$ cat config.mk
export PLATFORM = ihp-sg13g2
export DESIGN_NAME = usb_phy_seq
export DESIGN_NICKNAME = d
export VERILOG_FILES = /design/src/rtl/usb_phy_pkg.sv /design/src/rtl/usb_vbus_debounce.sv /design/src/rtl/usb_phy_seq.sv
export SDC_FILE = /design/constraint.sdc
export NUM_CORES = 1
export LEC_CHECK = 0
export BUFFER_PORTS_ARGS = -buffer_cell sg13g2_buf_2
export CORE_ASPECT_RATIO = 1.25
export CORE_MARGIN = 22
export CORE_UTILIZATION = 40
export DETAILED_ROUTE_END_ITERATION = 8
export MAX_ROUTING_LAYER = Metal4
export SYNTH_ARGS = -nofsm -noshare
export SYNTH_HDL_FRONTEND = slang
export SYNTH_SLANG_ARGS = --single-unit
export TNS_END_PERCENT = 20
$ cat constraint.sdc
create_clock -name clk -period 1 [get_ports clk]
set_input_delay 0.05 -clock clk [delete_from_list [all_inputs] [get_ports clk]]
set_output_delay 0.05 -clock clk [all_outputs]
set_load 0.01 [all_outputs]
$ cat src/rtl/usb_phy_pkg.sv
// Shared definitions for the ULPI PHY connect/disconnect sequencer.
package usb_phy_pkg;

  typedef enum logic [2:0] {
    IDLE, WR, WR_WAIT, RD, RD_WAIT, NEXT, CONNECTED, FAULT
  } phy_state_e;

  // ULPI register addresses touched by the default tables
  localparam logic [7:0] OTG_CTL  = 8'h0A;
  localparam logic [7:0] FUNC_CTL = 8'h04;

  // {addr,data} pairs, entry 0 in the MSBs
  localparam logic [31:0] CONN_TABLE_DEF = {OTG_CTL, 8'h00, FUNC_CTL, 8'h45};
  localparam logic [31:0] DISC_TABLE_DEF = {OTG_CTL, 8'h00, FUNC_CTL, 8'h49};

endpackage

$ cat src/rtl/usb_vbus_debounce.sv
// VBUS-valid debouncer: vb_ok rises after DEBOUNCE+1 consecutive valid
// samples and drops on the first invalid sample.
module usb_vbus_debounce #(
  parameter int DEBOUNCE = 15
) (
  input  logic       clk,
  input  logic       rst_n,
  input  logic [1:0] vbus_state,
  output logic       vb_ok
);
  localparam int CW = $clog2(DEBOUNCE + 1) + 1;

  logic [CW-1:0] cnt_q;

  // Count consecutive valid samples; any invalid sample restarts the count
  always_ff @(posedge clk or negedge rst_n) begin
    if (!rst_n) begin
      cnt_q <= '0;
      vb_ok <= 1'b0;
    end else if (vbus_state != 2'b11) begin
      cnt_q <= '0;
      vb_ok <= 1'b0;
    end else if (cnt_q == CW'(DEBOUNCE)) begin
      vb_ok <= 1'b1;
    end else begin
      cnt_q <= cnt_q + CW'(1);
    end
  end

endmodule

$ cat src/rtl/usb_phy_seq.sv
// ULPI PHY sequencer: plays a connect or disconnect table of register
// writes, optionally verifying each by read-back, with per-entry retries.
module usb_phy_seq
  import usb_phy_pkg::*;
#(
  parameter int                    N_CONN     = 2,
  parameter int                    N_DISC     = 2,
  parameter logic [16*N_CONN-1:0]  CONN_TABLE = CONN_TABLE_DEF,
  parameter logic [16*N_DISC-1:0]  DISC_TABLE = DISC_TABLE_DEF,
  parameter int                    VERIFY     = 1,
  parameter int                    MAX_RETRY  = 3,
  parameter int                    TIMEOUT    = 255,
  parameter int                    DEBOUNCE   = 15
) (
  input  logic       clk,
  input  logic       rst_n,
  input  logic       usb_enable,
  input  logic [1:0] vbus_state,
  input  logic       reconnect,
  output logic       reg_en,
  output logic       reg_we,
  output logic [7:0] reg_addr,
  output logic [7:0] reg_din,
  input  logic       reg_rdy,
  input  logic [7:0] reg_dout,
  output logic       connected,
  output logic       busy,
  output logic       error
);
  localparam int TW = $clog2(TIMEOUT + 1);
  localparam int RW = $clog2(MAX_RETRY + 1) + 1;

  phy_state_e    state_q;
  logic [2:0]    idx_q;
  logic          disc_q;      // 1: playing the disconnect table
  logic [RW-1:0] retry_q;
  logic [TW-1:0] tmo_q;
  logic          error_q;
  logic [7:0]    addr_q, din_q;
  logic          vb_ok;

  usb_vbus_debounce #(.DEBOUNCE(DEBOUNCE)) u_deb (
    .clk        (clk),
    .rst_n      (rst_n),
    .vbus_state (vbus_state),
    .vb_ok      (vb_ok)
  );

  // Table lookup: shift the wanted entry up to the MSBs
  function automatic logic [15:0] entry_f(input logic disc, input logic [2:0] i);
    logic [16*N_CONN-1:0] c;
    logic [16*N_DISC-1:0] d;
    c = CONN_TABLE << (16 * i);
    d = DISC_TABLE << (16 * i);
    return disc ? d[16*N_DISC-1 -: 16] : c[16*N_CONN-1 -: 16];
  endfunction

  logic [15:0] conn0_e, disc0_e, next_e;
  logic [2:0]  last_idx;
  logic        tmo_hit, attempt_fail;

  // Next-entry lookups and attempt-failure decode
  always_comb begin
    conn0_e      = entry_f(1'b0, 3'd0);
    disc0_e      = entry_f(1'b1, 3'd0);
    next_e       = entry_f(disc_q, idx_q + 3'd1);
    last_idx     = disc_q ? 3'(N_DISC - 1) : 3'(N_CONN - 1);
    tmo_hit      = (tmo_q == TW'(TIMEOUT - 1));
    attempt_fail = 1'b0;
    if (state_q == WR_WAIT)
      attempt_fail = !reg_rdy && tmo_hit;
    else if (state_q == RD_WAIT)
      attempt_fail = reg_rdy ? (reg_dout != din_q) : tmo_hit;
  end

  // Sequencer FSM; ready wins over a coincident timeout
  always_ff @(posedge clk or negedge rst_n) begin
    if (!rst_n) begin
      state_q <= IDLE;
      idx_q   <= '0;
      disc_q  <= 1'b0;
      retry_q <= '0;
      tmo_q   <= '0;
      error_q <= 1'b0;
      addr_q  <= '0;
      din_q   <= '0;
    end else begin
      case (state_q)
        IDLE: begin
          addr_q <= '0;
          din_q  <= '0;
          if (usb_enable && vb_ok) begin
            disc_q  <= 1'b0;
            idx_q   <= '0;
            retry_q <= '0;
            {addr_q, din_q} <= conn0_e;
            state_q <= WR;
          end
        end
        WR, RD: begin
          tmo_q   <= '0;
          state_q <= (state_q == WR) ? WR_WAIT : RD_WAIT;
        end
        WR_WAIT, RD_WAIT: begin
          tmo_q <= tmo_q + TW'(1);
          if (attempt_fail) begin
            if (retry_q == RW'(MAX_RETRY)) begin
              error_q <= 1'b1;
              state_q <= FAULT;
            end else begin
              retry_q <= retry_q + RW'(1);
              state_q <= WR;
            end
          end else if (reg_rdy) begin
            state_q <= (state_q == WR_WAIT && VERIFY != 0) ? RD : NEXT;
          end
        end
        NEXT: begin
          retry_q <= '0;
          if (idx_q == last_idx) begin
            if (disc_q) begin
              addr_q  <= '0;
              din_q   <= '0;
              state_q <= IDLE;
            end else begin
              state_q <= CONNECTED;
            end
          end else begin
            idx_q   <= idx_q + 3'd1;
            {addr_q, din_q} <= next_e;
            state_q <= WR;
          end
        end
        CONNECTED: begin
          if (!usb_enable || !vb_ok || reconnect) begin
            disc_q  <= 1'b1;
            idx_q   <= '0;
            retry_q <= '0;
            {addr_q, din_q} <= disc0_e;
            state_q <= WR;
          end
        end
        FAULT: begin
          if (!usb_enable) begin
            error_q <= 1'b0;
            addr_q  <= '0;
            din_q   <= '0;
            state_q <= IDLE;
          end
        end
        default: state_q <= IDLE;
      endcase
    end
  end

  assign reg_en    = (state_q == WR) || (state_q == RD);
  assign reg_we    = (state_q == WR);
  assign reg_addr  = addr_q;
  assign reg_din   = din_q;
  assign connected = (state_q == CONNECTED);
  assign busy      = !((state_q == IDLE) || (state_q == CONNECTED) || (state_q == FAULT));
  assign error     = error_q;

endmodule

Word level (Yosys, flattened, before mapping)
Cells that the tools add are included.
{ "op_classes": {"add_sub_neg": 4, "eq_ne": 23, "n_shift": 2, "muxes": 43, "n_reduce_logical": 27} }
{ "ops": {"columns": ["cell", "count"], "rows": [
  ["$pmux W8 S4", 2],
  ["$shl A28 B7 Y32 const A", 2],
  ["$mux W8", 6],
  ["$mux W3", 15],
  ["$pmux W3 S6", 1],
  ["$mux W16", 1],
  ["$pmux W8 S2", 1],
  ["$reduce_and A4 Y1", 4],
  ["$ne A2 B2 Y1 const B", 7],
  ["$eq A3 B3 Y1 const B", 4],
  ["$pmux W3 S4", 1],
  ["$mux W1", 10],
  ["$mux W5", 2],
  ["$eq A3 B2 Y1 const B", 3],
  ["$pmux W3 S3", 1],
  ["$add A8 B1 Y8 const B", 1],
  ["$eq A8 B8 Y1 const B", 1],
  ["$ne A8 B8 Y1", 1],
  ["$reduce_bool A2 Y1", 4],
  ["$reduce_bool A4 Y1", 2],
  ["$add A3 B1 Y3 const B", 2],
  ["$eq A3 B1 Y1 const B", 2],
  ["$ne A3 B3 Y1 const B", 2],
  ["$add A5 B1 Y5 const B", 1],
  ["12 further kinds", 23]
]} }
{ "totals": {"ff_bits": 41, "inputBits": 15, "out_inout_bits": 21, "elab_cells": 109} }

Logic depth before layout (Yosys ltp)
{ "depth": {"word_depth": 6, "ltp_mapped": 7, "ltp_nobuf": 5} }

Cells and area by module
Synthesis repeated with hierarchy kept, for this count alone.
{ "hier_totals": {"hier_cells": 211, "area_unflattened_um2": 3124.1} }
{ "by_module_without_submodules": {"columns": ["module", "n_inst", "cells_each", "area_each_um2", "seq_area_each_um2"], "rows": [
  ["usb_phy_seq", 1, 190, 2672.3, 1126.7],
  ["usb_vbus_debounce", 1, 21, 451.8, 293.9]
]} }

Worst setup path after synthesis
No wires, ideal clock.
{ "synth_timing": {"path_type": "register -> register", "start": "reg tmo_q[2]", "end": "reg retry_q[0]", "setup_ps": 118, "t_arrival_ps": 969, "required_ps": 882, "setup_slack_ps": -88, "path_stages_with_launch": 6, "path_buffers": 0, "synth_period_minus_slack_ps": 1088, "path_cell_list": "dfrbpq_1 and4_1 nand4_1 a22oi_1 and3_1 mux2_1"} }
{ "synth_via": {"elab_chain_cells": 6, "elab_cells_between_ends": 7, "cone_classes": "eq/ne (2); mux (3); reduce/logical (2)"} }
{ "synth_rtl": {"columns": ["item", "line", "text"], "rows": [
  ["from (decl)", "usb_phy_seq.sv:37", "logic [TW-1:0] tmo_q;"],
  ["from (signal assigned)", "usb_phy_seq.sv:105", "tmo_q <= tmo_q + TW'(1);"],
  ["$eq A8 B8 Y1 *", "usb_phy_seq.sv:68", "tmo_hit = (tmo_q == TW'(TIMEOUT - 1));"],
  ["$mux W1", "usb_phy_seq.sv:73", "attempt_fail = reg_rdy ? (reg_dout != din_q) : tmo_hit;"],
  ["$mux W1", "usb_phy_seq.sv:72", "else if (state_q == RD_WAIT)"],
  ["$mux W1 *", "usb_phy_seq.sv:70", "if (state_q == WR_WAIT)"],
  ["$ne A2 B2 Y1 (no line) *", null, null],
  ["$reduce_and A5 Y1 (no line) *", null, null],
  ["to (signal assigned)", "usb_phy_seq.sv:111", "retry_q <= retry_q + RW'(1);"],
  ["to (decl)", "usb_phy_seq.sv:36", "logic [RW-1:0] retry_q;"]
]} }
Every way passes the cells marked *; elsewhere a longest branch is shown, timed or not.
A chain may end at the register's enable or synchronous reset.

Worst setup path in the final report
{ "layout_timing": {"start": "reg state_q[2]", "end": "reg state_q[2]"} }
{ "layout_via": {"elab_chain_cells": 5, "elab_cells_between_ends": 22, "cone_classes": "eq/ne (11); mux (7); reduce/logical (4)"} }
{ "layout_rtl": {"columns": ["item", "line", "text"], "rows": [
  ["from (decl)", "usb_phy_seq.sv:33", "phy_state_e state_q;"],
  ["from (signal assigned)", "usb_phy_seq.sv:102", "state_q <= (state_q == WR) ? WR_WAIT : RD_WAIT;"],
  ["from (signal assigned)", "usb_phy_seq.sv:115", "state_q <= (state_q == WR_WAIT && VERIFY != 0) ? RD : NEXT;"],
  ["$eq A3 B2 Y1 / $eq A3 B3 Y1 (equally long branches)", null, null],
  ["$mux W3 / $mux W1 (equally long branches)", "usb_phy_seq.sv:115, usb_phy_seq.sv:72", null],
  ["$mux W3 / $mux W1 (equally long branches)", "usb_phy_seq.sv:114, usb_phy_seq.sv:70", null],
  ["$mux W3 / $ne A3 B3 Y1 (equally long branches)", null, null],
  ["$pmux W3 S6 / $reduce_and A4 Y1 (equally long branches)", null, null]
]} }
Parallel ways exist; a longest one is shown, timed or not. The select of a mux whose other input is x is not followed.

==> summary.txt <==
Run status
  – Status: complete, but fails checks
  – Failing checks: negative setup slack

Place
  – Hpwl dp: 5.66 mm
  – Place WS: -0.113 ns
  – Routability cong.: 0.673
  – PortBufs: 26

Synthesis
  – Synth cell types: 30
  – Synth warnings: 1
  – Seq/Total Area, Yosys: 43.7%
  – Synth top area share: 43.7%
  – Netlist Area Pre-Place: 3250 µm²
  – Seq cells post-synth: 29
  – Post-synth top area cell: dfrbpq_1
  – Ys flop type: dfrbpq_1
  – Cells after Synth: 224
  – Main area contributors after synthesis: dfrbpq_1 (44%), o21ai_1 (6.4%), nand3_1 (4.2%)
  – Synth Area per Inst: 14.5 µm²

Clock network
  – # clock sinks: 29
  – Root Buffer Master: buf_4
  – Inserted Clock Buffers: 9
  – CTS tree: built
  – Clk buf depth: 2
  – Worst-path clk slew: 0.04 ns
  – H-Tree Depth: 3
  – Clock latency on the worst-skew pair: 0.22 ns

Critical path
  – WP buf/inv: 1
  – Startpoint types: register
  – Crit Path Max Fanout: 8
  – Delay-heaviest family, CP: simple AND/OR/NAND/NOR gates
  – CP max-delay cell: dfrbpq_2
  – Crit path DAT: 1.19 ns
  – CP Cell Sequence: buf_1 -> xnor2_1 -> nor3_1 -> a221oi_1 -> and4_1 -> a22oi_1
  – Setup Crit Path Kind: register to register
  – CP required: 1.10 ns
  – Setup crit end kind: register
  – Slowest stage delay, CP: 0.24 ns

Flow run
  – Max_cap viols: 0

Floorplanning
  – # rows: 26
  – Die Height: 145 µm
  – Die area: 18000 µm²
  – Initial Utilization: 41.3%
  – Core area: 7880 µm²
  – # IOs: 36
  – Die X: 125 µm
  – Num tapcells: 0

Global route
  – Pin count of the biggest net entering global routing: 9
  – Initial antenna violation count: 0
  – First-pass GRT wire length: 11.3 mm
  – Grt total ovfl: 0
  – Vias in the first global route: 1844
  – Global-route usage over all layers: 7.83%

Power
  – Max VDD drop: 6540 µV
  – Pwr dens: 1180 nW/µm²
  – Leak: 241 nW
  – Final total power: 0.00507 W

STA
  – RSZ-0062 raised after global routing: true
  – Slew Viols, Final: 0
  – Layout Skew: 0.00875 ns
  – Hold_ws: 0.0555 ns
  – Slew margin rel.: 91.1%
  – Final setup viols: 11
  – TNS Setup: -0.514 ns
  – Tmin final: 1.09 ns
  – Final Worst Setup Slack: -0.0946 ns
  – Tcrit/Tclk final: 109%
  – Worst-Margin Slew: 0.222 ns
  – Max-fanout violation count: 0
  – Endpoints failing hold: 0
  – Fmax: 914 MHz

Hold path
  – Hold Crit Class: input pin to asynchronous set/reset pin

Cells and area
  – Leading cell type in the layout, fill and taps excluded: buf_1
  – Final core occ: 54.6%
  – Synth-to-Final Area Change: 32.2%
  – Layout cell share with drive strength beyond 1: 21.1%
  – Most frequent cells in the layout: buf_1 (63), buf_2 (37), o21ai_1 (23), dfrbpq_1 (23)
  – Ant diodes: 0
  – Final net count: 343

Routing
  – WL Metal3: 2.76 mm
  – Detail Route Antenna Nets: 0
  – # DRC: 0
  – WL final: 7.24 mm
  – Initial DRT Pass Iterations: 4
  – 1st-iter DRT viols: 104
  – Metal4 routed WL: 443 µm
  – Via Count: 1879
  – Metal2 WL: 4.04 mm
  – DR vias/cell: 5.68
  – Routed wire per std cell: 21.9 µm
-- cell type report --
class | count | area [µm²]
clock inverters | 3 | 16.3
tie cells | 9 | 65.3
inverters | 14 | 78.0
fillers | 470 | 3580
multi-input cells | 160 | 1640
repair buffers | 105 | 920
flip-flops and latches | 29 | 1430
clock buffers | 11 | 145
-- kinds of logic after synthesis --
family	count (synthesis)	share of synthesized area (%)
AND/OR/NAND/NOR	99	28.3
AO/OA/AOI/OAI	53	16.5
buffers and inverters	34	7.48
flip-flops	29	43.7
XOR/XNOR	6	2.68
multiplexers	2	1.12
other	1	0.223
-- power by group --
group | switching [W] | internal, W
logic | 0.00123 | 0.00111
registers | 0.000126 | 0.00193
clock network | 0.000310 | 0.000360
total | 0.00167 | 0.00340
-- worst register-to-register path, stage delays in order, from the launching register on --
cell and delay (ns):
dfrbpq_2 0.24, buf_1 0.10, xnor2_1 0.11, nor3_1 0.07
a221oi_1 0.22, and4_1 0.20, a22oi_1 0.05
-- what timing repair did --
item	CTS	global route
hold buffers	2	0
endpoints found under the hold margin	1	0
resized for setup	9	11
pin swaps	14	8
setup buffers	4	3
cloned	0	0
endpoints found under the setup margin	21	25
-- metal layers --
layer	global-route usage, %	part of all wire (%)
Metal2	15.5	56
Metal4	0.412	6.1
Metal3	7.66	38
Metal5	-	0
-- flip-flops by register name, summed over array words and instances, names as in the netlist --
name         flops
reg_addr         1
u_deb.vb_ok      1
error            1
state_q          3
idx_q            3
disc_q           1
tmo_q            8
u_deb.cnt_q      5
retry_q          3
reg_din          3
-- synth_stat cells, drive strengths merged, types with 4 or more instances --
library cell,number
and2,7
or2,5
inv,14
a22oi,5
a221oi,4
nor3,6
o21ai,23
a21o,7
nand2b,6
buf,20
and4,6
dfrbpq,29
nand3,15
xor2,4
nor2,18
a21oi,14
nand2,17
nand4,7
-- through the flow --
step | instance area [µm²] | instances
global placement | 3950 | 308
global route | 4300 | 331
floorplan | 3330 | 232
finish | 4300 | 331
CTS | 4210 | 328
detailed placement | 3950 | 308
-- worst paths after layout --
check	from	endpoint	slack (ns)	cells after the start
min in group clk	vbus_state[0]	u_deb.vb_ok	0.07	3
min	rst_n	reg_din[3]	0.06	1
min reg2reg	retry_q[2]	retry_q[2]	0.29	1
max reg2reg	state_q[2]	state_q[2]	-0.09	6
max	state_q[2]	state_q[2]	-0.09	6
max in group asynchronous	rst_n	retry_q[1]	0.73	2
Note: power is estimated with default switching activity, not from simulation.
